This design was run with modified .lib files in place of the original ASAP7 PDK's. Gate delays, capacitances and power were changed (see the excerpt below), so these are not the results of the original ASAP7. The PDK's .lef, .gds and wire RC files are unchanged.

[config.mk]
export PLATFORM = asap7
export DESIGN_NAME = ws2812b_frame_streamer_flat
export DESIGN_NICKNAME = d
export VERILOG_FILES = /design/src/rtl/ws2812b_frame_streamer_if.sv /design/src/rtl/ws2812b_frame_streamer.sv /design/src/flat_wrapper.sv
export SDC_FILE = /design/constraint.sdc
export NUM_CORES = 1
export LEC_CHECK = 0
export BC_NLDM_LIB_FILES = /design/modified/asap7sc7p5t_AO_RVT_FF_nldm_211120.lib /design/modified/asap7sc7p5t_INVBUF_RVT_FF_nldm_220122.lib /design/modified/asap7sc7p5t_OA_RVT_FF_nldm_211120.lib /design/modified/asap7sc7p5t_SIMPLE_RVT_FF_nldm_211120.lib /design/modified/asap7sc7p5t_SEQ_RVT_FF_nldm_220123.lib
export BUFFER_PORTS_ARGS = -buffer_cell BUFx2_ASAP7_75t_R
export CORE_UTILIZATION = 60
export CORNER = BC
export DETAILED_ROUTE_END_ITERATION = 6
export GPL_ROUTABILITY_DRIVEN = 0
export PLACE_DENSITY = 0.8
export SETUP_SLACK_MARGIN = 5.0
export SLEW_MARGIN = 25
export SYNTH_ARGS = -nofsm -noshare
export SYNTH_HDL_FRONTEND = slang
export SYNTH_SLANG_ARGS = --single-unit
[constraint.sdc]
# times in ps, capacitances in fF
create_clock -name m_axis_aclk -period 292 [get_ports m_axis_aclk]
set_input_delay 43.8 -clock m_axis_aclk [delete_from_list [all_inputs] [get_ports m_axis_aclk]]
set_output_delay 43.8 -clock m_axis_aclk [all_outputs]
set_load 2 [all_outputs]
[src/rtl/ws2812b_frame_streamer_if.sv]
// AXI-Stream pixel channel between the frame streamer and the WS2812B serializer.
interface ws2812b_frame_streamer_if;
  logic [23:0] tdata;
  logic        tvalid;
  logic        tready;
  logic        tlast;

  modport master (
    output tdata,
    output tvalid,
    output tlast,
    input  tready
  );

  modport slave (
    input  tdata,
    input  tvalid,
    input  tlast,
    output tready
  );
endinterface

[src/rtl/ws2812b_frame_streamer.sv]
// Streams one frame of GRB pixels from an internal RAM over AXI-Stream, then holds the latch gap.
// Optional global brightness scaling is built when WS2812B_BRIGHTNESS_EN is defined.
module ws2812b_frame_streamer #(
  parameter int unsigned NUM_LEDS     = 8,
  parameter int unsigned ADDR_WIDTH   = 3,
  parameter int unsigned LATCH_CYCLES = 3600
) (
  input  logic                  m_axis_aclk,
  input  logic                  m_axis_aresetn,
  input  logic                  wr_en,
  input  logic [ADDR_WIDTH-1:0] wr_addr,
  input  logic [23:0]           wr_data,
  input  logic [7:0]            brightness,
  input  logic                  start,
  output logic                  busy,
  output logic                  done,
  ws2812b_frame_streamer_if.master m_axis
);

  localparam int unsigned CntW = (LATCH_CYCLES > 1) ? $clog2(LATCH_CYCLES) : 1;
  localparam logic [ADDR_WIDTH-1:0] LastIdx  = ADDR_WIDTH'(NUM_LEDS - 1);
  localparam logic [ADDR_WIDTH:0]   NumLeds  = (ADDR_WIDTH + 1)'(NUM_LEDS);
  localparam logic [CntW-1:0]       LastCnt  = CntW'(LATCH_CYCLES - 1);

  typedef enum logic [1:0] {StIdle, StFetch, StSend, StLatch} state_e;

  state_e                state_q, state_d;
  logic [ADDR_WIDTH-1:0] idx_q, idx_d;
  logic [ADDR_WIDTH-1:0] rd_addr;
  logic [CntW-1:0]       cnt_q, cnt_d;
  logic                  pending_q, pending_d;
  logic                  start_q;
  logic [23:0]           tdata_q, tdata_d;
  logic                  tvalid_q, tvalid_d;
  logic                  tlast_q, tlast_d;
  logic                  done_q, done_d;
  logic [23:0]           rd_data_q;
  logic [23:0]           pixel;

  logic [23:0] mem [NUM_LEDS];

  // Read port always samples; data is only consumed in FETCH, one cycle after the address.
  always_ff @(posedge m_axis_aclk) begin
    if (wr_en && ({1'b0, wr_addr} < NumLeds)) begin
      mem[wr_addr] <= wr_data;
    end
    rd_data_q <= mem[rd_addr];
  end

`ifdef WS2812B_BRIGHTNESS_EN
  logic [7:0] bright_q, bright_d;

  function automatic logic [7:0] scale_ch(input logic [7:0] c, input logic [7:0] b);
    logic [15:0] p;
    p = 16'(c) * 16'({1'b0, b} + 9'd1);
    return 8'(p >> 8);
  endfunction

  always_comb begin
    pixel = {scale_ch(rd_data_q[23:16], bright_q),
             scale_ch(rd_data_q[15:8], bright_q),
             scale_ch(rd_data_q[7:0], bright_q)};
  end

  always_ff @(posedge m_axis_aclk or negedge m_axis_aresetn) begin
    if (!m_axis_aresetn) begin
      bright_q <= 8'd255;
    end else begin
      bright_q <= bright_d;
    end
  end

  always_comb begin
    bright_d = bright_q;
    if (state_q == StIdle && (start_q || pending_q)) begin
      bright_d = brightness;
    end
  end
`else
  logic unused_brightness;
  assign unused_brightness = ^brightness;
  assign pixel = rd_data_q;
`endif

  always_ff @(posedge m_axis_aclk or negedge m_axis_aresetn) begin
    if (!m_axis_aresetn) begin
      state_q   <= StIdle;
      idx_q     <= '0;
      cnt_q     <= '0;
      pending_q <= 1'b0;
      start_q   <= 1'b0;
      tdata_q   <= 24'h000000;
      tvalid_q  <= 1'b0;
      tlast_q   <= 1'b0;
      done_q    <= 1'b0;
    end else begin
      state_q   <= state_d;
      idx_q     <= idx_d;
      cnt_q     <= cnt_d;
      pending_q <= pending_d;
      start_q   <= start;
      tdata_q   <= tdata_d;
      tvalid_q  <= tvalid_d;
      tlast_q   <= tlast_d;
      done_q    <= done_d;
    end
  end

  always_comb begin
    state_d   = state_q;
    idx_d     = idx_q;
    cnt_d     = cnt_q;
    pending_d = pending_q;
    tdata_d   = tdata_q;
    tvalid_d  = tvalid_q;
    tlast_d   = tlast_q;
    done_d    = 1'b0;
    rd_addr   = idx_q;

    // Requests arriving mid-frame collapse into one queued frame.
    if (start_q && state_q != StIdle) begin
      pending_d = 1'b1;
    end

    case (state_q)
      StIdle: begin
        if (start_q || pending_q) begin
          pending_d = 1'b0;
          idx_d     = '0;
          rd_addr   = '0;
          state_d   = StFetch;
        end
      end
      StFetch: begin
        tdata_d  = pixel;
        tvalid_d = 1'b1;
        tlast_d  = (idx_q == LastIdx);
        state_d  = StSend;
      end
      StSend: begin
        if (m_axis.tready) begin
          tvalid_d = 1'b0;
          if (idx_q == LastIdx) begin
            tlast_d = 1'b0;
            cnt_d   = '0;
            state_d = StLatch;
          end else begin
            idx_d   = idx_q + 1'b1;
            rd_addr = idx_q + 1'b1;
            state_d = StFetch;
          end
        end
      end
      StLatch: begin
        if (cnt_q == LastCnt) begin
          done_d  = 1'b1;
          state_d = StIdle;
        end else begin
          cnt_d = cnt_q + 1'b1;
        end
      end
      default: state_d = StIdle;
    endcase
  end

  assign busy          = (state_q != StIdle);
  assign done          = done_q;
  assign m_axis.tdata  = tdata_q;
  assign m_axis.tvalid = tvalid_q;
  assign m_axis.tlast  = tlast_q;

endmodule

[src/flat_wrapper.sv]
// flat-port wrapper written by rule: the top's interface ports become plain ports
module ws2812b_frame_streamer_flat 
#(
  parameter int unsigned NUM_LEDS     = 8,
  parameter int unsigned ADDR_WIDTH   = 3,
  parameter int unsigned LATCH_CYCLES = 3600
)
  (m_axis_aclk, m_axis_aresetn, wr_en, wr_addr, wr_data, brightness, start, busy, done, m_axis_tdata, m_axis_tvalid, m_axis_tlast, m_axis_tready);
  ws2812b_frame_streamer_if m_axis_i ();
  input  logic m_axis_aclk;
  input  logic m_axis_aresetn;
  input  logic wr_en;
  input  logic [ADDR_WIDTH-1:0] wr_addr;
  input  logic [23:0] wr_data;
  input  logic [7:0] brightness;
  input  logic start;
  output logic busy;
  output logic done;
  output wire logic [$bits(m_axis_i.tdata)-1:0] m_axis_tdata;
  output wire logic [$bits(m_axis_i.tvalid)-1:0] m_axis_tvalid;
  output wire logic [$bits(m_axis_i.tlast)-1:0] m_axis_tlast;
  input wire logic [$bits(m_axis_i.tready)-1:0] m_axis_tready;
  assign m_axis_tdata = m_axis_i.tdata;
  assign m_axis_tvalid = m_axis_i.tvalid;
  assign m_axis_tlast = m_axis_i.tlast;
  assign m_axis_i.tready = m_axis_tready;
  ws2812b_frame_streamer #(.NUM_LEDS(NUM_LEDS), .ADDR_WIDTH(ADDR_WIDTH), .LATCH_CYCLES(LATCH_CYCLES)) u_core (.m_axis_aclk(m_axis_aclk), .m_axis_aresetn(m_axis_aresetn), .wr_en(wr_en), .wr_addr(wr_addr), .wr_data(wr_data), .brightness(brightness), .start(start), .busy(busy), .done(done), .m_axis(m_axis_i));
endmodule
[asap7_excerpts/config.mk]
# Some lines of asap7/config.mk
# The design's config.mk overrides what is set with ?=.
export DONT_USE_CELLS          = *x1p*_ASAP7* *xp*_ASAP7*
export DONT_USE_CELLS          += SDF* ICG*
export PLACE_DENSITY ?= 0.60
export MIN_ROUTING_LAYER       ?= M2
export MIN_CLK_ROUTING_LAYER   ?= M4
export MAX_ROUTING_LAYER       ?= M7
[asap7_excerpts/tech.lef]
# Some lines of asap7/lef/asap7_tech_1x_201209.lef
LAYER M1
  TYPE ROUTING ;
  DIRECTION VERTICAL ;
  PITCH 0.036 ;
  WIDTH 0.018 ;
END M1
LAYER M2
  TYPE ROUTING ;
  DIRECTION HORIZONTAL ;
  WIDTH 0.018 ;
  PITCH 0.045 0.036 ;
END M2
LAYER M3
  TYPE ROUTING ;
  DIRECTION VERTICAL ;
  PITCH 0.036 ;
  WIDTH 0.018 ;
END M3
LAYER M4
  TYPE ROUTING ;
  DIRECTION HORIZONTAL ;
  PITCH 0.048 ;
  WIDTH 0.024 ;
END M4
LAYER M5
  TYPE ROUTING ;
  DIRECTION VERTICAL ;
  PITCH 0.048 ;
  WIDTH 0.024 ;
END M5
LAYER M6
  TYPE ROUTING ;
  DIRECTION HORIZONTAL ;
  PITCH 0.064 ;
  WIDTH 0.032 ;
END M6
LAYER M7
  TYPE ROUTING ;
  DIRECTION VERTICAL ;
  PITCH 0.064 ;
  WIDTH 0.032 ;
  TYPE ROUTING ;
  DIRECTION VERTICAL ;
END M7
# Some lines of asap7/lef/asap7sc7p5t_28_R_1x_220121a.lef
SITE asap7sc7p5t
  CLASS CORE ;
  SIZE 0.054 BY 0.270 ;
END asap7sc7p5t
[asap7_excerpts/setRC.tcl]
# Some lines of asap7/setRC.tcl
# Resistance in kohm and capacitance in fF, per um of wire. Final timing uses extracted values instead.
set_layer_rc -layer M2 -resistance 4.62311E-02 -capacitance 1.84542E-01
set_layer_rc -layer M3 -resistance 3.63251E-02 -capacitance 1.53955E-01
set_layer_rc -layer M4 -resistance 2.03083E-02 -capacitance 1.89434E-01
set_layer_rc -layer M5 -resistance 1.93005E-02 -capacitance 1.71593E-01
set_layer_rc -layer M6 -resistance 1.18619E-02 -capacitance 1.76146E-01
set_layer_rc -layer M7 -resistance 1.25311E-02 -capacitance 1.47030E-01
set_wire_rc -signal -resistance 3.23151E-02 -capacitance 1.73323E-01
set_wire_rc -clock -resistance 5.13971E-02 -capacitance 1.44549E-01
[asap7_excerpts/modified/cells.lib]
/* Modified .lib (not the original ASAP7 values) */
/* Excerpt of the modified library that the flow read. It holds, for a selection of cell families,
   the type with the most total area after synthesis of run 1. It also covers part of the worst
   setup path after layout of run 1. Delay tables are given for some arcs of that path, cut to the
   rows and columns near its slews and loads. Of an arc's conditions, only those that set its delay
   on the path are kept. The other tables are samples, cut to their first index points. All files
   have the units and conditions of the first. Other cells, attributes and tables are omitted. */
/* /design/modified/asap7sc7p5t_AO_RVT_FF_nldm_211120.lib (modified) */
library (asap7sc7p5t_AO_RVT_FF_nldm_211120) {
  delay_model : table_lookup;
  capacitive_load_unit (1,ff);
  leakage_power_unit : "1pW";
  time_unit : "1ps";
  voltage_unit : "1V";
  input_threshold_pct_fall : 50;
  input_threshold_pct_rise : 50;
  nom_voltage : 0.77;
  output_threshold_pct_fall : 50;
  output_threshold_pct_rise : 50;
  slew_lower_threshold_pct_fall : 10;
  slew_lower_threshold_pct_rise : 10;
  slew_upper_threshold_pct_fall : 90;
  slew_upper_threshold_pct_rise : 90;
  lu_table_template (delay_template_7x7_x1) {
    variable_1 : input_net_transition;
    variable_2 : total_output_net_capacitance;
  }
  power_lut_template (power_template_7x7_x1) {
    variable_1 : input_transition_time;
    variable_2 : total_output_net_capacitance;
  }
  cell (AO21x1_ASAP7_75t_R) {
    area : 0.08748;
    leakage_power () {
      value : 187.815;
    }
    pin (Y) {
      direction : output;
      function : "(A1 * A2) + (B)";
      internal_power () {
        related_pin : "B";
        when : "(!A1 * !A2)";
        rise_power (power_template_7x7_x1) {
          index_1 ("5, 10, 20");
          index_2 ("0.72, 1.44, 2.88");
          values ( \
            "0.124563, 0.130423, 0.135505", \
            "0.118582, 0.123404, 0.128664", \
            "0.11508, 0.119451, 0.125006" \
          );
        }
      }
    }
    pin (A1) {
      direction : input;
      capacitance : 0.533207;
      rise_capacitance : 0.533207;
      fall_capacitance : 0.525973;
    }
    pin (A2) {
      direction : input;
      capacitance : 0.545389;
      rise_capacitance : 0.545389;
      fall_capacitance : 0.545241;
    }
    pin (B) {
      direction : input;
      capacitance : 0.545638;
      rise_capacitance : 0.539063;
      fall_capacitance : 0.545638;
    }
  }
  cell (AO221x2_ASAP7_75t_R) {
    area : 0.16038;
    pin (Y) {
      direction : output;
      function : "(A1 * A2) + (B1 * B2) + (C)";
      timing () {
        related_pin : "C";
        timing_sense : positive_unate;
        timing_type : combinational;
        when : "(A1 * !A2 * B1 * !B2)";
        cell_fall (delay_template_7x7_x1) {
          index_1 ("5, 10, 20");
          index_2 ("2.88, 5.76, 11.52");
          values ( \
            "23.1322, 26.966, 33.382", \
            "24.0474, 27.8906, 34.3208", \
            "25.8759, 29.7214, 36.1539" \
          );
        }
      }
    }
    pin (A1) {
      direction : input;
      capacitance : 0.450592;
      rise_capacitance : 0.444358;
      fall_capacitance : 0.450592;
    }
    pin (A2) {
      direction : input;
      capacitance : 0.420909;
      rise_capacitance : 0.419106;
      fall_capacitance : 0.420909;
    }
    pin (B1) {
      direction : input;
      capacitance : 0.490741;
      rise_capacitance : 0.490665;
      fall_capacitance : 0.490741;
    }
    pin (B2) {
      direction : input;
      capacitance : 0.461933;
      rise_capacitance : 0.461933;
      fall_capacitance : 0.457899;
    }
    pin (C) {
      direction : input;
      capacitance : 0.459238;
      rise_capacitance : 0.452964;
      fall_capacitance : 0.459238;
    }
  }
  cell (AOI21x1_ASAP7_75t_R) {
    area : 0.11664;
    pin (Y) {
      direction : output;
      function : "(!A1 * !B) + (!A2 * !B)";
      timing () {
        related_pin : "B";
        timing_sense : negative_unate;
        timing_type : combinational;
        when : "(A1 * !A2)";
        cell_fall (delay_template_7x7_x1) {
          index_1 ("5, 10");
          index_2 ("11.52, 23.04");
          values ( \
            "19.7424, 35.9313", \
            "21.0739, 37.1733" \
          );
        }
      }
    }
    pin (A1) {
      direction : input;
      capacitance : 1.06622;
      rise_capacitance : 1.05202;
      fall_capacitance : 1.06622;
    }
    pin (A2) {
      direction : input;
      capacitance : 0.937202;
      rise_capacitance : 0.936402;
      fall_capacitance : 0.937202;
    }
    pin (B) {
      direction : input;
      capacitance : 1.06779;
      rise_capacitance : 1.06779;
      fall_capacitance : 1.06565;
    }
  }
}
/* /design/modified/asap7sc7p5t_INVBUF_RVT_FF_nldm_220122.lib (modified) */
library (asap7sc7p5t_INVBUF_RVT_FF_nldm_211120) {
  lu_table_template (delay_template_7x7_x1) {
    variable_1 : input_net_transition;
    variable_2 : total_output_net_capacitance;
  }
  cell (BUFx2_ASAP7_75t_R) {
    area : 0.0729;
    leakage_power () {
      value : 173.087;
    }
    pin (Y) {
      direction : output;
      function : "A";
      timing () {
        related_pin : "A";
        timing_sense : positive_unate;
        timing_type : combinational;
        cell_rise (delay_template_7x7_x1) {
          index_1 ("5, 10");
          index_2 ("1.44, 2.88");
          values ( \
            "12.063, 14.2371", \
            "13.5125, 15.681" \
          );
        }
      }
    }
    pin (A) {
      direction : input;
      capacitance : 0.519338;
      rise_capacitance : 0.519338;
      fall_capacitance : 0.519035;
    }
  }
  cell (INVx1_ASAP7_75t_R) {
    area : 0.04374;
    leakage_power () {
      value : 86.4329;
    }
    pin (Y) {
      direction : output;
      function : "!A";
    }
    pin (A) {
      direction : input;
      capacitance : 0.567484;
      rise_capacitance : 0.567453;
      fall_capacitance : 0.567484;
    }
  }
  cell (INVx4_ASAP7_75t_R) {
    area : 0.08748;
    pin (Y) {
      direction : output;
      function : "!A";
      timing () {
        related_pin : "A";
        timing_sense : negative_unate;
        timing_type : combinational;
        cell_rise (delay_template_7x7_x1) {
          index_1 ("10, 20, 40");
          index_2 ("2.88, 5.76");
          values ( \
            "7.07407, 9.61485", \
            "9.28754, 12.6087", \
            "12.3079, 16.6955" \
          );
        }
      }
    }
    pin (A) {
      direction : input;
      capacitance : 2.15244;
      rise_capacitance : 2.15244;
      fall_capacitance : 2.14938;
    }
  }
}
/* /design/modified/asap7sc7p5t_OA_RVT_FF_nldm_211120.lib (modified) */
library (asap7sc7p5t_OA_RVT_FF_nldm_211120) {
  lu_table_template (delay_template_7x7_x1) {
    variable_1 : input_net_transition;
    variable_2 : total_output_net_capacitance;
  }
  cell (OA211x2_ASAP7_75t_R) {
    area : 0.11664;
    leakage_power () {
      value : 167.002;
    }
    pin (Y) {
      direction : output;
      function : "(A1 * B * C) + (A2 * B * C)";
      timing () {
        related_pin : "B";
        timing_sense : positive_unate;
        timing_type : combinational;
        when : "(A1 * A2 * C)";
        cell_fall (delay_template_7x7_x1) {
          index_1 ("40, 80");
          index_2 ("1.44, 2.88");
          values ( \
            "26.8145, 28.8646", \
            "35.0518, 37.2602" \
          );
        }
      }
    }
    pin (A1) {
      direction : input;
      capacitance : 0.454579;
      rise_capacitance : 0.450777;
      fall_capacitance : 0.454579;
    }
    pin (A2) {
      direction : input;
      capacitance : 0.479152;
      rise_capacitance : 0.478856;
      fall_capacitance : 0.479152;
    }
    pin (B) {
      direction : input;
      capacitance : 0.367094;
      rise_capacitance : 0.367094;
      fall_capacitance : 0.361444;
    }
    pin (C) {
      direction : input;
      capacitance : 0.375699;
      rise_capacitance : 0.375699;
      fall_capacitance : 0.368879;
    }
  }
  cell (OA31x2_ASAP7_75t_R) {
    area : 0.2187;
    pin (Y) {
      direction : output;
      function : "(A1 * B1) + (A2 * B1) + (A3 * B1)";
      timing () {
        related_pin : "A1";
        timing_sense : positive_unate;
        timing_type : combinational;
        cell_fall (delay_template_7x7_x1) {
          index_1 ("20, 40, 80");
          index_2 ("1.44, 2.88, 5.76");
          values ( \
            "14.2431, 16.0654, 19.0733", \
            "15.9446, 17.8238, 20.8769", \
            "18.2673, 20.2699, 23.4666" \
          );
        }
      }
    }
    pin (A1) {
      direction : input;
      capacitance : 0.820562;
      rise_capacitance : 0.805334;
      fall_capacitance : 0.820562;
    }
    pin (A2) {
      direction : input;
      capacitance : 0.824179;
      rise_capacitance : 0.810813;
      fall_capacitance : 0.824179;
    }
    pin (A3) {
      direction : input;
      capacitance : 0.9733;
      rise_capacitance : 0.9733;
      fall_capacitance : 0.971964;
    }
    pin (B1) {
      direction : input;
      capacitance : 0.467178;
      rise_capacitance : 0.467178;
      fall_capacitance : 0.460858;
    }
  }
}
/* /design/modified/asap7sc7p5t_SIMPLE_RVT_FF_nldm_211120.lib (modified) */
library (asap7sc7p5t_SIMPLE_RVT_FF_nldm_250407) {
  lu_table_template (delay_template_7x7) {
    variable_1 : input_net_transition;
    variable_2 : total_output_net_capacitance;
  }
  power_lut_template (power_template_7x7) {
    variable_1 : input_transition_time;
    variable_2 : total_output_net_capacitance;
  }
  cell (AND3x1_ASAP7_75t_R) {
    area : 0.08748;
    cell_leakage_power : 149.599;
    leakage_power () {
      value : 149.599;
    }
    pin (Y) {
      direction : output;
      function : "(A * B * C)";
      timing () {
        related_pin : "A";
        timing_sense : positive_unate;
        timing_type : combinational;
        cell_rise (delay_template_7x7) {
          index_1 ("5, 10");
          index_2 ("0.72, 1.44, 2.88");
          values ( \
            "10.9034, 12.6755, 15.7014", \
            "11.7726, 13.5349, 16.5561" \
          );
        }
      }
    }
    pin (A) {
      direction : input;
      capacitance : 0.535724;
      rise_capacitance : 0.534986;
      fall_capacitance : 0.535724;
    }
    pin (B) {
      direction : input;
      capacitance : 0.502207;
      rise_capacitance : 0.502207;
      fall_capacitance : 0.493046;
    }
    pin (C) {
      direction : input;
      capacitance : 0.529242;
      rise_capacitance : 0.529242;
      fall_capacitance : 0.519452;
    }
  }
  cell (NAND2x1_ASAP7_75t_R) {
    area : 0.08748;
    cell_leakage_power : 147.506;
    leakage_power () {
      value : 147.506;
    }
    pin (Y) {
      direction : output;
      function : "(!A) + (!B)";
      timing () {
        related_pin : "A";
        timing_sense : negative_unate;
        timing_type : combinational;
        cell_rise (delay_template_7x7) {
          index_1 ("5, 10, 20");
          index_2 ("0.72, 1.44, 2.88");
          values ( \
            "4.88561, 6.14704, 8.59906", \
            "5.91821, 7.18717, 9.65588", \
            "7.74541, 9.25527, 11.8213" \
          );
        }
      }
    }
    pin (A) {
      direction : input;
      capacitance : 1.19767;
      rise_capacitance : 1.19767;
      fall_capacitance : 1.16029;
    }
    pin (B) {
      direction : input;
      capacitance : 1.19941;
      rise_capacitance : 1.19762;
      fall_capacitance : 1.19941;
    }
  }
  cell (NOR2x1_ASAP7_75t_R) {
    area : 0.08748;
    cell_leakage_power : 78.9014;
    leakage_power () {
      value : 78.9014;
    }
    pin (Y) {
      direction : output;
      function : "(!A * !B)";
      timing () {
        related_pin : "A";
        timing_sense : negative_unate;
        timing_type : combinational;
        cell_rise (delay_template_7x7) {
          index_1 ("5, 10, 20");
          index_2 ("0.72, 1.44, 2.88");
          values ( \
            "5.62883, 7.19599, 10.2612", \
            "6.63989, 8.25707, 11.3376", \
            "7.94246, 9.87059, 13.2935" \
          );
        }
      }
      internal_power () {
        related_pin : "B";
        rise_power (power_template_7x7) {
          index_1 ("5, 10");
          index_2 ("0.72, 1.44, 2.88");
          values ( \
            "0.635227, 0.649907, 0.661714", \
            "0.618905, 0.631079, 0.647123" \
          );
        }
      }
    }
    pin (A) {
      direction : input;
      capacitance : 0.99139;
      rise_capacitance : 0.958003;
      fall_capacitance : 0.99139;
    }
    pin (B) {
      direction : input;
      capacitance : 1.00481;
      rise_capacitance : 1.00481;
      fall_capacitance : 1.00303;
    }
  }
  cell (OR4x1_ASAP7_75t_R) {
    area : 0.10206;
    cell_leakage_power : 115.41;
    leakage_power () {
      value : 115.41;
    }
    pin (Y) {
      direction : output;
      function : "(A) + (B) + (C) + (D)";
      timing () {
        related_pin : "D";
        timing_sense : positive_unate;
        timing_type : combinational;
        cell_fall (delay_template_7x7) {
          index_1 ("5, 10");
          index_2 ("0.72, 1.44");
          values ( \
            "18.8533, 20.9828", \
            "19.4416, 21.5695" \
          );
        }
      }
    }
    pin (A) {
      direction : input;
      capacitance : 0.65693;
      rise_capacitance : 0.65693;
      fall_capacitance : 0.65538;
    }
    pin (B) {
      direction : input;
      capacitance : 0.613645;
      rise_capacitance : 0.602144;
      fall_capacitance : 0.613645;
    }
    pin (C) {
      direction : input;
      capacitance : 0.612334;
      rise_capacitance : 0.599666;
      fall_capacitance : 0.612334;
    }
    pin (D) {
      direction : input;
      capacitance : 0.630443;
      rise_capacitance : 0.61667;
      fall_capacitance : 0.630443;
    }
  }
  cell (TIEHIx1_ASAP7_75t_R) {
    area : 0.04374;
    cell_leakage_power : 1.21078;
    leakage_power () {
      value : 1.21078;
    }
    pin (H) {
      direction : output;
      function : "1";
    }
  }
  cell (XOR2x2_ASAP7_75t_R) {
    area : 0.16038;
    cell_leakage_power : 279.164;
    leakage_power () {
      value : 279.164;
    }
    pin (Y) {
      direction : output;
      function : "(A * !B) + (!A * B)";
      timing () {
        related_pin : "A";
        timing_sense : non_unate;
        timing_type : combinational;
        cell_rise (delay_template_7x7) {
          index_1 ("5, 10");
          index_2 ("1.44, 2.88");
          values ( \
            "13.8478, 15.3976", \
            "14.7275, 16.2798" \
          );
        }
      }
    }
    pin (A) {
      direction : input;
      capacitance : 1.12528;
      rise_capacitance : 1.03815;
      fall_capacitance : 1.12528;
    }
    pin (B) {
      direction : input;
      capacitance : 1.22237;
      rise_capacitance : 1.22237;
      fall_capacitance : 1.21498;
    }
  }
}
/* /design/modified/asap7sc7p5t_SEQ_RVT_FF_nldm_220123.lib (modified) */
library (asap7sc7p5t_SEQ_RVT_FF_nldm_220123) {
  lu_table_template (delay_template_7x7) {
    variable_1 : input_net_transition;
    variable_2 : total_output_net_capacitance;
  }
  power_lut_template (passive_power_template_7x1) {
    variable_1 : input_transition_time;
  }
  cell (DFFASRHQNx1_ASAP7_75t_R) {
    area : 0.37908;
    pin (QN) {
      direction : output;
      function : "IQN";
      timing () {
        related_pin : "CLK";
        timing_sense : non_unate;
        timing_type : rising_edge;
        cell_rise (delay_template_7x7) {
          index_1 ("10, 20");
          index_2 ("5.76, 11.52, 23.04");
          values ( \
            "58.0845, 74.7495, 105.774", \
            "60.8223, 77.481, 108.506" \
          );
        }
      }
    }
    pin (CLK) {
      direction : input;
      capacitance : 0.452837;
      rise_capacitance : 0.452837;
      fall_capacitance : 0.452662;
    }
    pin (D) {
      direction : input;
      capacitance : 0.561086;
      rise_capacitance : 0.561086;
      fall_capacitance : 0.55846;
    }
    pin (RESETN) {
      direction : input;
      capacitance : 0.722618;
      rise_capacitance : 0.722618;
      fall_capacitance : 0.720273;
    }
    pin (SETN) {
      direction : input;
      capacitance : 1.04801;
      rise_capacitance : 1.0459;
      fall_capacitance : 1.04801;
    }
    ff (IQN,IQNN) {
      clear : "!SETN";
      clocked_on : "CLK";
      next_state : "!D";
      preset : "!RESETN";
    }
  }
  cell (DFFHQNx1_ASAP7_75t_R) {
    area : 0.2916;
    leakage_power () {
      value : 242.624;
    }
    pin (QN) {
      direction : output;
      function : "IQN";
    }
    pin (CLK) {
      direction : input;
      capacitance : 0.469809;
      rise_capacitance : 0.465704;
      fall_capacitance : 0.469809;
      internal_power () {
        when : "(!D * !QN)";
        fall_power (passive_power_template_7x1) {
          index_1 ("5, 10");
          values ( \
            "0.890524, 0.883336" \
          );
        }
      }
    }
    pin (D) {
      direction : input;
      capacitance : 0.559215;
      rise_capacitance : 0.559215;
      fall_capacitance : 0.55733;
    }
    ff (IQN,IQNN) {
      clocked_on : "CLK";
      next_state : "!D";
    }
  }
}
# results with the modified .lib
Word level (Yosys, flattened, before mapping)
Memories as Yosys holds them, arrays and structs flattened. A register that Yosys moved wholly into a read port is not among the register bits. Cells that the tools add are included. Widths: inputs -> output; s select.

$add $sub $neg: 2. Reduce and logical (&&, ||, !) cells: 10. Mux-type cells: 25. Equality and inequality tests: 10.

Operator list (count): $mux 12 (3); $pmux 12 s2 (1); $add 12x1->12 const B (1); $eq 12x12->1 const B (1); $mux 1 (10); $mux 3 (3); $mux 2 (4); $pmux 2 s4 (1); $ne 2x1->1 const B (3); $pmux 3 s2 (1); $reduce_and 3->1 (2); $reduce_bool 2->1 (3); $eq 2x2->1 const B (2); $ne 2x2->1 const B (2); $pmux 1 s2 (2); $reduce_and 4->1 (1); $add 3x1->3 const B (1); $eq 3x3->1 const B (1); $eq 2x1->1 const B (1); $logic_not 2->1 (1); $reduce_and 2->1 (1); $logic_and 1x1->1 (1); $logic_or 1x1->1 (1).

Bits of input ports: 40. Bits in writable memories: 192. Register bits: 46. Output and inout port bits: 28. Logic and storage cells: 57. Memories kept: 1.

Memories: u_core.mem (words 8, width 24, read ports 1, clocked after Yosys merged registers in 1, write ports 1, line ws2812b_frame_streamer.sv:40) `logic [23:0] mem [NUM_LEDS];`.

Longest topological paths before layout
Gate-level depths: netlist of run 1.

Depth in word-level cells: 5. Gate-level depth with buffers: 9. Mapped depth without buffers: 7.

Worst setup path after synthesis of run 1
Ideal clock, no wire load.

Path type: register to register. Start point: register u_core.cnt_q[0]. End point: register u_core.cnt_q[11]. Buffers on the path: 0. Library setup time: 14.6 ps. Cell stages (with the launch flop): 7. Clock period less this slack: 183.6 ps. Setup slack: 108.4 ps. Required time: 277.4 ps. Data arrival time: 169.0 ps. Cell sequence: DFFASRHQNx1 OR4x1 OR4x1 OR5x1 AO21x1 XNOR2x2 AND2x2.

Word-level cells in the longest chain between the ends: 3. Elaborated cells on any way between the ends: 6. Those cells by class: add/sub: 1; eq/ne: 2; mux: 2; reduce/logical: 1.

RTL lines: start: declaration (line ws2812b_frame_streamer.sv:30) `logic [CntW-1:0] cnt_q, cnt_d;`; start signal: assignment (line ws2812b_frame_streamer.sv:99) `cnt_q <= cnt_d;`; $add 12x1->12 or $eq 12x12->1 (tied branches) (line ws2812b_frame_streamer.sv:159, ws2812b_frame_streamer.sv:155); $mux 12 or $ne 2x2->1 (tied branches); $pmux 12 s2 or $reduce_and 4->1 (tied branches).

Several ways; a longest one is shown, not always the timed one. The select of a mux whose other input is x is not followed. A chain may end at the register's enable or synchronous reset.

Worst setup path after layout of run 1
Start point: register u_core.state_q[0]. End point: register u_core.rd_data_q[12] (netlist: u_core.pixel[12]), read port of u_core.mem.

Word-level cells in the longest chain between the ends: 2. Elaborated cells on any way between the ends: 3. Those cells by class: eq/ne: 1; mux: 1; reduce/logical: 1.

RTL lines: start: declaration (line ws2812b_frame_streamer.sv:27) `state_e state_q, state_d;`; start signal: assignment (line ws2812b_frame_streamer.sv:87) `state_q <= StIdle;`; start signal: assignment (line ws2812b_frame_streamer.sv:97) `state_q <= state_d;`; $eq 2x2->1 or $logic_not 2->1 (tied branches); $pmux 3 s2 * (line ws2812b_frame_streamer.sv:125) `case (state_q)`; via u_core.idx_d[1] (line ws2812b_frame_streamer.sv:28) `logic [ADDR_WIDTH-1:0] idx_q, idx_d;`; end: declaration (line ws2812b_frame_streamer.sv:37) `logic [23:0] rd_data_q;`.

Mark *: on every way through the listed nets, which the timed path passes. The rest lies on a longest branch.

The excerpt's cells in the synthesized netlist of run 1
Instances and area: DFFHQNx1 (count 216, area 62.986 µm²); AO21x1 (count 201, area 17.583 µm²); DFFASRHQNx1 (count 46, area 17.438 µm²); NOR2x1 (count 197, area 17.234 µm²); OA211x2 (count 98, area 11.431 µm²); NAND2x1 (count 106, area 9.273 µm²); INVx1 (count 136, area 5.949 µm²); BUFx2 (count 66, area 4.811 µm²); OR4x1 (count 32, area 3.266 µm²); AOI21x1 (count 26, area 3.033 µm²); AND3x1 (count 34, area 2.974 µm²); XOR2x2 (count 2, area 0.321 µm²); OA31x2 (count 1, area 0.219 µm²); INVx4 (count 2, area 0.175 µm²); AO221x2 (count 1, area 0.160 µm²); TIEHIx1 (count 1, area 0.044 µm²); types not in the excerpt (18) (count 58, area 6.036 µm²); all cells (count 1223, area 162.932 µm²).

Cell delays on the worst setup path of the routed design of run 1
Extracted parasitics: loads include the wires, and delays are computed at the effective capacitance, not at the whole load.

Path type: register to register. Launch clock arrival: 69.5 ps.

Arcs: DFFASRHQNx1 (arc CLK->QN, edge in and out rise->rise, input wire delay 0.0 ps, input transition 12.0 ps, load capacitance 9.28 fF, cell delay 67.7 ps, output arrival 137.2 ps); INVx4 (arc A->Y, edge in and out rise->fall, input wire delay 2.3 ps, input transition 68.3 ps, load capacitance 11.72 fF, cell delay 23.5 ps, output arrival 162.9 ps); OA31x2 (arc A1->Y, edge in and out fall->fall, input wire delay 1.5 ps, input transition 34.8 ps, load capacitance 0.54 fF, cell delay 14.3 ps, output arrival 178.8 ps); AO221x2 (arc C->Y, edge in and out fall->fall, input wire delay 0.0 ps, input transition 5.9 ps, load capacitance 4.16 fF, cell delay 24.7 ps, output arrival 203.5 ps); INVx4 (arc A->Y, edge in and out fall->rise, input wire delay 0.6 ps, input transition 15.1 ps, load capacitance 2.47 fF, cell delay 7.7 ps, output arrival 211.8 ps); AOI21x1 (arc B->Y, edge in and out rise->fall, input wire delay 0.2 ps, input transition 8.8 ps, load capacitance 18.24 fF, cell delay 28.8 ps, output arrival 240.8 ps); OA211x2 (arc B->Y, edge in and out fall->fall, input wire delay 3.1 ps, input transition 74.2 ps, load capacitance 0.81 fF, cell delay 32.9 ps, output arrival 276.8 ps); OR4x1 (arc D->Y, edge in and out fall->fall, input wire delay 0.1 ps, input transition 8.0 ps, load capacitance 0.73 fF, cell delay 19.2 ps, output arrival 296.1 ps).

Data arrival time: 296.2 ps. Required time: 353.4 ps. Setup slack: 57.2 ps.

# results with the modified .lib
==> impl_metrics.toml, run 1 <==
[detailed_routing]
drc = 0
dr.first_iter.drc_count = 213
totalWireLength_um = 2700
wl_per_cell_um = 1.84
antenna_left = 0
detail_route.vias_per_cell = 6.94
via_count = 10208
dr.pass1.iters = 4

[placed_design]
hpwl_um = 1610
portBuffers = 59
postPlaceCellArea_um2 = 168

[logic_synthesis]
synth.largest_area_cell = "DFFHQNx1"
ys_warn_count = 1
synth_xor_area_share_pct = 0.295
synth-compound-area-share_pct = 20.9
synthSimpleGateAreaFrac_pct = 21.4
synthCells = 1223
ys_top_cells_by_area = "DFFHQNx1, AO21x1, DFFASRHQNx1, NOR2x1, OA211x2"
synth_comb_area_leader = "simple AND/OR/NAND/NOR gates"
synth.distinct_cells = 34
syn_area_per_cell_um2 = 0.133
synth-seq-cells = 262
yosysSeqAreaShare_pct = 49.4
synth-adder-area-share_pct = 0
synth_top_area_share_pct = 38.7
syn-cell-area_um2 = 163

[floorplanning]
die_w_um = 18.5
core_area_um2 = 266
io_pins = 68
dieArea_um2 = 341
die_h_um = 18.5
num_rows = 60
initial_utilization_pct = 61.3

[clock_tree]
cts_root_buf = "BUFx4"
htreeDepth = 1
tritoncts = "done"
cts.reportedPaths.clkPinSlew_ps = 12
numCtsBuffers = 30
cts_resized = 0
clk_latency_ps = 70
clockBufferDepth = 3
cts_num_sinks = 262

[flow_run]
maxCapViolCount = 0

[hold_path]
hold_path_class = "primary input to flip-flop"

[finish]
drive_above_1_share_pct = 21.3
diodes = 0
mostFrequentLayoutCells = "DFFHQNx1, AO21x1, NOR2x1, INVx1, NAND2x1"
finalNetCount = 1367
final_cell_area_um2 = 178
mostFrequentLayoutCell = "DFFHQNx1"
areaGrowthSynthToFinish_pct = 9.35

[timing]
tns_ps = 0
period_minus_slack_ps = 235
relSlewSlack_pct = 60.6
max_freq_mhz = 4260
rsz0062_at_grt = "false"
hold_violations = 0
min_period_over_period_pct = 80.4
drv_slew = 0
skew_ps = 6.91
tightest_slew_ps = 126
setup_violations = 0

[worst_setup_path]
worstSetupPathType = "flip-flop to flip-flop"
cpMaxStageDelayCell = "DFFASRHQNx1"
cp.arrival_ps = 296
cpLargestDelayFamily = "compound AO/OA/AOI/OAI gates"
end_kind = "flip-flop"
cpPeakStageDelay_ps = 68
crit_buf_inv = 2
critPathMaxFanout = 24
cp_common_cell = "INVx4"
r2r_slack_ps = 57
crit_required_ps = 353
cp_cell_sequence = "INVx4 -> OA31x2 -> AO221x2 -> INVx4 -> AOI21x1 -> OA211x2 -> OR4x1"
cp-start-kind = "flip-flop"

[global_routing]
grt_use_total_pct = 9.40
grt_pass1_wl_um = 4340
grt_max_degree = 49
overflow = 0
grt_pass1_vias = 9080

[power]
p_int_uw = 3840
p_seq_share_pct = 50.1
power_frac_comb_pct = 30.2
leakage_uw = 0.190
powerDensity_nw_per_um2 = 29900
power.switching_uw = 1480
peakVddDrop_mv = 14.2
clkPwrFrac_pct = 19.7
switching_share_pct = 27.8

[outcome]
run_status = "complete, no violations"
==> metrics by stage <==
step / instances / total power [uW] / worst slack [ps] / hold WS, ps / util [%]
2_1_floorplan: 1268 / 4110 / 108 / 26.7 / -
3_3_place_gp: 1383 / 4280 / 65.4 / 36.5 / 63.2
3_5_place_dp: 1383 / 4300 / 65.4 / 36.7 / 63.2
4_1_cts: 1467 / 5330 / 62.4 / 1.32 / 66.9
5_1_grt: 1470 / 5470 / 53.0 / 0.0765 / 67.0
6_report: 1470 / 5320 / 57.2 / 1.36 / 67.0
==> worst paths after layout <==
path | to | cells after the start | start
max | u_core.pixel[12]$_DFF_P_ | 7 | u_core.state_q[0]$_DFFE_PN0P_
min | u_core.mem[2][21]$_DFFE_PP_ | 3 | wr_data[21]
max reg2reg | u_core.pixel[12]$_DFF_P_ | 7 | u_core.state_q[0]$_DFFE_PN0P_
min reg2reg | u_core.m_axis.tdata[1]$_DFFE_PN0P_ | 2 | u_core.pixel[1]$_DFF_P_
max in group asynchronous | u_core.m_axis.tdata[11]$_DFFE_PN0P_ | 2 | m_axis_aresetn
min in group asynchronous | u_core.done$_DFF_PN0_ | 2 | m_axis_aresetn
==> state kept, by name, summed over array words and instances, names as in the netlist <==
| register | cells |
|---|---|
| u_core.mem | 192 |
| u_core.m_axis.tdata | 24 |
| u_core.pixel | 24 |
| u_core.cnt_q | 12 |
| u_core.idx_q | 3 |
| u_core.state_q | 2 |
| u_core.done | 1 |
| u_core.m_axis.tlast | 1 |
| u_core.m_axis.tvalid | 1 |
| u_core.pending_q | 1 |
| u_core.start_q | 1 |
==> logic make-up after synthesis <==
logic type / Yosys count
flip-flops: 262
AO/OA/AOI/OAI: 341
buffers and inverters: 224
other: 1
XOR/XNOR: 3
AND/OR/NAND/NOR: 392
==> cell usage after synthesis, drive strengths merged <==
master     instances
AND2               7
AND3              36
AND4               6
AO21             202
AO221              2
AO32               1
AOI21             26
AOI22              1
BUF               84
DFFASRHQN         46
DFFHQN           216
INV              140
NAND2            106
NOR2             197
OA21               3
OA211             98
OA31               1
OAI21              7
OR2                2
OR3                5
OR4               32
OR5                1
TIEHI              1
XNOR2              1
XOR2               2
==> power groups by stage <==
stage	sequential, uW	combinational, uW	clock (uW)
after floorplan	2660	1460	0
after global placement	2700	1570	0
after detailed placement	2710	1590	0
after CTS	2660	1610	1060
after global routing	2690	1690	1100
final	2670	1610	1050
==> tightest hold or removal path, delay by kind of cell <==
kind / cells / cell delay [ps]
AO/OA/AOI/OAI: 1 / 13
buffers and inverters: 2 / 26
==> layer usage <==
metal / vias up / track usage, % / routed length [um]
M3: 438 / 17.8 / 1240
M4: 57 / 1.85 / 246
M7: - / 0 / 0
M2: 5519 / 24.8 / 1160
M5: 0 / 1.81 / 60
M1: 4194 / - / -
M6: 0 / 0 / 0
==> final cells by class <==
class                   count  area, um^2
clock buffers              52        7.51
tie cells                  46        2.01
flip-flops and latches    262        80.4
clock inverters             3       0.160
multi-input cells         736        69.5
inverters                 140        6.25
repair buffers            111        8.85
well taps                 120        3.50
fillers                  1366        87.8
==> timing repair <==
action	4_1_cts	5_1_grt
endpoints found under the hold margin	220	3
setup buffers	0	0
endpoints found under the setup margin	0	0
hold buffers	29	3
(Power assumes the default switching activity.)
==> run 2: changes to the inputs <==
--- a/config.mk
+++ b/config.mk
@@ -5,13 +5,14 @@
 export SDC_FILE = /design/constraint.sdc
 export NUM_CORES = 1
 export LEC_CHECK = 0
+export ABC_AREA = 1
 export BC_NLDM_LIB_FILES = /design/modified/asap7sc7p5t_AO_RVT_FF_nldm_211120.lib /design/modified/asap7sc7p5t_INVBUF_RVT_FF_nldm_220122.lib /design/modified/asap7sc7p5t_OA_RVT_FF_nldm_211120.lib /design/modified/asap7sc7p5t_SIMPLE_RVT_FF_nldm_211120.lib /design/modified/asap7sc7p5t_SEQ_RVT_FF_nldm_220123.lib
 export BUFFER_PORTS_ARGS = -buffer_cell BUFx2_ASAP7_75t_R
-export CORE_UTILIZATION = 60
+export CORE_UTILIZATION = 56
 export CORNER = BC
 export DETAILED_ROUTE_END_ITERATION = 6
 export GPL_ROUTABILITY_DRIVEN = 0
-export PLACE_DENSITY = 0.8
+export PLACE_DENSITY = 0.79
 export SETUP_SLACK_MARGIN = 5.0
 export SLEW_MARGIN = 25
 export SYNTH_ARGS = -nofsm -noshare
==> constraint.sdc (replaced) <==
# times in ps, capacitances in fF
create_clock -name m_axis_aclk -period 200 [get_ports m_axis_aclk]
set_input_delay 30 -clock m_axis_aclk [delete_from_list [all_inputs] [get_ports m_axis_aclk]]
set_output_delay 30 -clock m_axis_aclk [all_outputs]
set_load 2 [all_outputs]
# results with the modified .lib
==> impl_metrics.toml, run 2 <==
[logic_synthesis]
syn-cell-area_um2 = 196
async_flop_share_pct = 17.6
yosysSeqAreaShare_pct = 41.1
ys_top_cells_by_count = "INVx1, NOR2x1, AO21x1, DFFHQNx1, OAI21x1"
syn_area_per_cell_um2 = 0.128
synth_top_flop_cell = "DFFHQNx1"
synth_top_area_share_pct = 32.2
synth-seq-cells = 262
ys_warn_count = 1
yosysMostFrequentCell = "INVx1"
synth.largest_area_cell = "DFFHQNx1"
synth.distinct_cells = 29
synthCells = 1529
ys_top_cells_by_area = "DFFHQNx1, NOR2x1, AO21x1, DFFASRHQNx1, NAND3x1"

[finish]
largest_reg_flops = 192
areaGrowthSynthToFinish_pct = 11.8
fillers = 1724
utilization_pct = 64.0
mostFrequentLayoutCells = "INVx1, NOR2x1, AO21x1, DFFHQNx1, BUFx2"
mostFrequentLayoutCell = "INVx1"
drive_above_1_share_pct = 17.6
final_cell_area_um2 = 219
diodes = 0
finalNetCount = 1763
top_register = "u_core.mem"

[detailed_routing]
totalWireLength_um = 3520
detail_route.vias_per_cell = 6.75
drc = 0
wl_per_cell_um = 1.87
antenna_left = 0
via_count = 12714
wl_m3_um = 1710
routed-wl-m4_um = 361
dr.first_iter.drc_count = 242
dr.pass1.iters = 4
wl_m2_um = 1380

[worst_setup_path]
cp-start-kind = "flip-flop"
cp.arrival_ps = 245
r2r_slack_ps = 11
reg2reg_depth = 8
r2r-start = "u_core.idx_q[0]$_DFF_PN0_"
critPathMaxFanout = 25
crit_required_ps = 257
end_kind = "flip-flop"
worstSetupPathType = "flip-flop to flip-flop"
r2r-end = "u_core.pixel[2]$_DFF_P_"

[placed_design]
postPlaceCellArea_um2 = 202
hpwl_um = 2200
portBuffers = 59

[timing]
rsz0062_at_grt = "false"
relSlewSlack_pct = 61.0
drv_slew = 0
min_period_over_period_pct = 94.3
tightest_slew_ps = 125
skew_ps = 5.91
max_freq_mhz = 5300
setup_violations = 0
hold_violations = 0
period_minus_slack_ps = 189
tns_ps = 0

[clock_tree]
clockBufferDepth = 3
tritoncts = "done"
htreeDepth = 1
cts.reportedPaths.clkPinSlew_ps = 11
cts_root_buf = "BUFx4"
cts_num_sinks = 262
numCtsBuffers = 31
clk_latency_ps = 70

[outcome]
run_status = "complete, no violations"

[power]
clkPwrFrac_pct = 19.0
p_seq_share_pct = 39.8
peakVddDrop_mv = 14.7
p_int_uw = 6080
power.switching_uw = 3110
switching_share_pct = 33.9
power_uw = 9200
leakage_uw = 0.230
powerDensity_nw_per_um2 = 42000
power_frac_comb_pct = 41.2

[global_routing]
grt_pass1_vias = 11994
grt_use_total_pct = 10.1
overflow = 0
grt_pass1_wl_um = 5780
grt_max_degree = 49

[flow_run]
maxCapViolCount = 0

[floorplanning]
initial_utilization_pct = 57.2
core_area_um2 = 342
die_h_um = 20.7
io_pins = 68
dieArea_um2 = 428
die_w_um = 20.7
num_rows = 68

[hold_path]
hold_path_class = "primary input to async pin"
[run 2: how the worst max path moves through the flow]
stage	from	endpoint	slack [ps]	depth (start not counted)
2_1_floorplan	u_core.idx_q[0]$_DFF_PN0_	u_core.pixel[10]$_DFF_P_	25	10
6_report	u_core.idx_q[0]$_DFF_PN0_	u_core.pixel[2]$_DFF_P_	11	8
3_5_place_dp	u_core.idx_q[0]$_DFF_PN0_	u_core.pixel[2]$_DFF_P_	15	8
3_3_place_gp	u_core.idx_q[0]$_DFF_PN0_	u_core.pixel[2]$_DFF_P_	17	8
5_1_grt	u_core.state_q[1]$_DFFE_PN0P_	busy	5	3
4_1_cts	u_core.state_q[1]$_DFFE_PN0P_	busy	12	3
[run 2: worst max-delay path: stages, from the launching register on]
cell and delay, ps:
DFFASRHQNx1 57, INVx3 20, NAND2x1 8, NOR2x1 9
AO21x1 13, OAI21x1 10, INVx5 27, OAI21x1 12
NAND2x1 10
[run 2: kinds of logic (layout without fill, tap and decap cells)]
kind of cell / after synthesis / in the layout / synth area share, %
flip-flops: 262 / 262 / 41.1
AO/OA/AOI/OAI: 463 / 463 / 24.3
other: 1 / 46 / 0.0223
AND/OR/NAND/NOR: 426 / 426 / 22.9
buffers and inverters: 369 / 542 / 11.0
XOR/XNOR: 8 / 8 / 0.655
[run 2: routing by layer]
metal | track usage, % | vias to the layer above | share of wire, %
M5 | 1.57 | 0 | 1.9
M6 | 0 | 0 | 0
M3 | 21.1 | 609 | 49
M1 | - | 5156 | -
M7 | 0 | - | 0
M2 | 24.6 | 6877 | 39
M4 | 1.71 | 72 | 10
[run 2: what timing repair did]
| action | 4_1_cts | 5_1_grt |
|---|---|---|
| hold buffers | 107 | 1 |
| gates resized for setup | 0 | 0 |
| endpoints found under the hold margin | 242 | 1 |
| setup buffers | 1 | 0 |
| setup endpoints to repair | 1 | 0 |
[run 2: cell type report]
| cell class | instances | area, um^2 | area share (%) |
|---|---|---|---|
| repair buffers | 219 | 18.2 | 8.30 |
| well taps | 136 | 3.97 | 1.81 |
| flip-flops and latches | 262 | 80.4 | 36.7 |
| multi-input cells | 897 | 93.7 | 42.8 |
| clock buffers | 50 | 8.38 | 3.83 |
| inverters | 266 | 11.8 | 5.38 |
| tie cells | 46 | 2.01 | 0.919 |
| clock inverters | 7 | 0.510 | 0.233 |
[run 2: stage by stage]
| stage | setup WS (ps) | hold slack [ps] | cells |
|---|---|---|---|
| after floorplan | 25.3 | 12.9 | 1574 |
| final | 11.5 | 2.98 | 1883 |
| after CTS | 11.7 | 0.294 | 1882 |
| after global placement | 16.7 | 30.5 | 1717 |
| after global routing | 5.43 | 4.27 | 1883 |
| after detailed placement | 14.7 | 30.5 | 1717 |
[run 2: power groups by stage]
stage | Sequential [uW] | Combinational, uW | Clock [uW]
2_1_floorplan | 3680 | 3390 | 0
3_3_place_gp | 3730 | 3650 | 0
3_5_place_dp | 3730 | 3690 | 0
4_1_cts | 3660 | 3780 | 1750
5_1_grt | 3690 | 3960 | 1820
6_report | 3660 | 3790 | 1750
==> run 3: changes to the inputs <==
--- a/config.mk
+++ b/config.mk
@@ -8,11 +8,10 @@
 export ABC_AREA = 1
 export BC_NLDM_LIB_FILES = /design/modified/asap7sc7p5t_AO_RVT_FF_nldm_211120.lib /design/modified/asap7sc7p5t_INVBUF_RVT_FF_nldm_220122.lib /design/modified/asap7sc7p5t_OA_RVT_FF_nldm_211120.lib /design/modified/asap7sc7p5t_SIMPLE_RVT_FF_nldm_211120.lib /design/modified/asap7sc7p5t_SEQ_RVT_FF_nldm_220123.lib
 export BUFFER_PORTS_ARGS = -buffer_cell BUFx2_ASAP7_75t_R
-export CORE_UTILIZATION = 56
+export CORE_UTILIZATION = 44
 export CORNER = BC
 export DETAILED_ROUTE_END_ITERATION = 6
 export GPL_ROUTABILITY_DRIVEN = 0
-export PLACE_DENSITY = 0.79
 export SETUP_SLACK_MARGIN = 5.0
 export SLEW_MARGIN = 25
 export SYNTH_ARGS = -nofsm -noshare
==> constraint.sdc (replaced) <==
# times in ps, capacitances in fF
create_clock -name m_axis_aclk -period 210 [get_ports m_axis_aclk]
set_input_delay 31.5 -clock m_axis_aclk [delete_from_list [all_inputs] [get_ports m_axis_aclk]]
set_output_delay 31.5 -clock m_axis_aclk [all_outputs]
set_load 2 [all_outputs]
# results with the modified .lib
==> impl_metrics.toml, run 3 (synthesis gave the netlist of run 2 again) <==
[outcome]
run_status = "complete, no violations"

[timing]
relSlewSlack_pct = 66.9
setup_violations = 0
min_period_over_period_pct = 93.3
skew_ps = 4.98
rsz0062_at_grt = "false"
tightest_slew_ps = 106
period_minus_slack_ps = 196
tns_ps = 0
drv_slew = 0
hold_violations = 0
max_freq_mhz = 5100

[detailed_routing]
totalWireLength_um = 3720
dr.pass1.iters = 4
dr.first_iter.drc_count = 241
via_count = 12253
detail_route.vias_per_cell = 6.62
drc = 0
wl_per_cell_um = 2.01
antenna_left = 0

[finish]
areaGrowthSynthToFinish_pct = 10.2
mostFrequentLayoutCells = "INVx1, NOR2x1, AO21x1, DFFHQNx1, BUFx2"
top_register = "u_core.mem"
largest_reg_flops = 192
regArea_um2 = 80.4
multi_input_area_um2 = 93.7
drive_above_1_share_pct = 15.1
mostFrequentLayoutCell = "INVx1"
diodes = 0
finalNetCount = 1713
fillers = 2382

[clock_tree]
clockBufferDepth = 3
cts.reportedPaths.clkPinSlew_ps = 10
htreeDepth = 2
cts_resized = 0
cts_num_sinks = 262
tritoncts = "done"
numCtsBuffers = 34
cts_root_buf = "BUFx4"
clk_latency_ps = 64

[worst_setup_path]
cp_cell_sequence = "INVx3 -> NAND2x2 -> INVx3 -> OAI21x1 -> BUFx24 -> NAND3x1 -> AOI21x1 -> OAI21x1 -> NAND2x1"
cp-start-kind = "flip-flop"
cp.arrival_ps = 252
critPathMaxFanout = 27
cpLargestDelayFamily = "buffers and inverters"
r2r_slack_ps = 14
crit_required_ps = 266
end_kind = "flip-flop"
reg2reg_depth = 9
r2r-end = "u_core.pixel[6]$_DFF_P_"
cpMaxStageDelayCell = "DFFASRHQNx1"
worstSetupPathType = "flip-flop to flip-flop"
crit_buf_inv = 3
r2r-start = "u_core.state_q[1]$_DFFE_PN0P_"
cpPeakStageDelay_ps = 53

[power]
p_int_uw = 5680
leakage_uw = 0.227
powerDensity_nw_per_um2 = 40000
clkPwrFrac_pct = 17.8
power_frac_comb_pct = 41.8
power_uw = 8630
p_seq_share_pct = 40.4
peakVddDrop_mv = 15.6
switching_share_pct = 34.2
power.switching_uw = 2950

[hold_path]
worstHoldEndpoint = "u_core.mem[1][1]$_DFFE_PP_"
min-delay-start = "wr_data[1]"
hold_path_class = "primary input to flip-flop"
worstHoldPathCells = 5

[global_routing]
overflow = 0
grt_use_total_pct = 8.58
grt_pass1_vias = 11253
grt_max_degree = 49
grt_pass1_wl_um = 5880

[floorplanning]
io_pins = 68
core_area_um2 = 438
die_w_um = 23.1
die_h_um = 23.1
dieArea_um2 = 533
num_rows = 77
initial_utilization_pct = 44.7

[placed_design]
hpwl_um = 2260
portBuffers = 59

[flow_run]
maxCapViolCount = 0
-- run 3: worst reg2reg max path: cells and delay by family, from the launching register on --
family                 cells  stage delay [ps]
AOI/OAI and AO/OA          3               37
and+or+nand+nor            3               40
DFF                        1               53
buffers and inverters      3               59
-- run 3: per-stage QoR --
stage | setup slack, ps | area, um^2 | hold WS, ps | util, % | cells
after floorplan | 35.3 | 198 | 14.4 | - | 1574
after global placement | 18.1 | 203 | 31.9 | 46.4 | 1731
after detailed placement | 18.6 | 203 | 32.0 | 46.4 | 1731
after CTS | 6.39 | 216 | 0.522 | 49.2 | 1851
after global routing | 9.14 | 216 | 0.201 | 49.3 | 1852
final | 14.0 | 216 | 4.31 | 49.3 | 1852
-- run 3: repair_timing --
item	4_1_cts	5_1_grt
hold buffers	59	0
endpoints found under the setup margin	0	1
hold endpoints to repair	241	0
setup buffers	0	1
-- run 3: area by class of cell --
class,instances,area share (%)
inverter,266,5.46
timing repair buffer,166,6.99
tap,154,2.08
sequential,262,37.3
tie,46,0.933
clock buffer,60,3.78
clock inverter,1,0.0203
multi-input combinational,897,43.4
-- run 3: worst max path at each step --
stage	start	endpoint	slack, ps	depth (start not counted)
CTS	u_core.state_q[0]$_DFFE_PN0P_	busy	6	3
global placement	u_core.idx_q[0]$_DFF_PN0_	u_core.pixel[20]$_DFF_P_	18	8
finish	u_core.state_q[1]$_DFFE_PN0P_	u_core.pixel[6]$_DFF_P_	14	9
detailed placement	u_core.idx_q[0]$_DFF_PN0_	u_core.pixel[20]$_DFF_P_	19	8
floorplan	u_core.idx_q[0]$_DFF_PN0_	u_core.pixel[10]$_DFF_P_	35	10
global route	u_core.state_q[1]$_DFFE_PN0P_	u_core.pixel[23]$_DFF_P_	9	10
-- run 3: power by group through the flow --
stage	combinational, uW	sequential, uW	clock (uW)
6_report	3600	3490	1540
5_1_grt	3780	3520	1630
4_1_cts	3610	3500	1560
3_5_place_dp	3580	3550	0
3_3_place_gp	3560	3550	0
2_1_floorplan	3230	3500	0
-- run 3: per-layer routing --
layer	routed length (um)	vias up	global-route usage (%)	part of all wire, %
M1	-	5057	-	-
M2	1680	6652	21.9	45
M3	1700	464	16.5	46
M4	263	80	1.84	7.1
M5	79	0	1.70	2.1
M6	0	0	0	0
M7	0	-	0	0
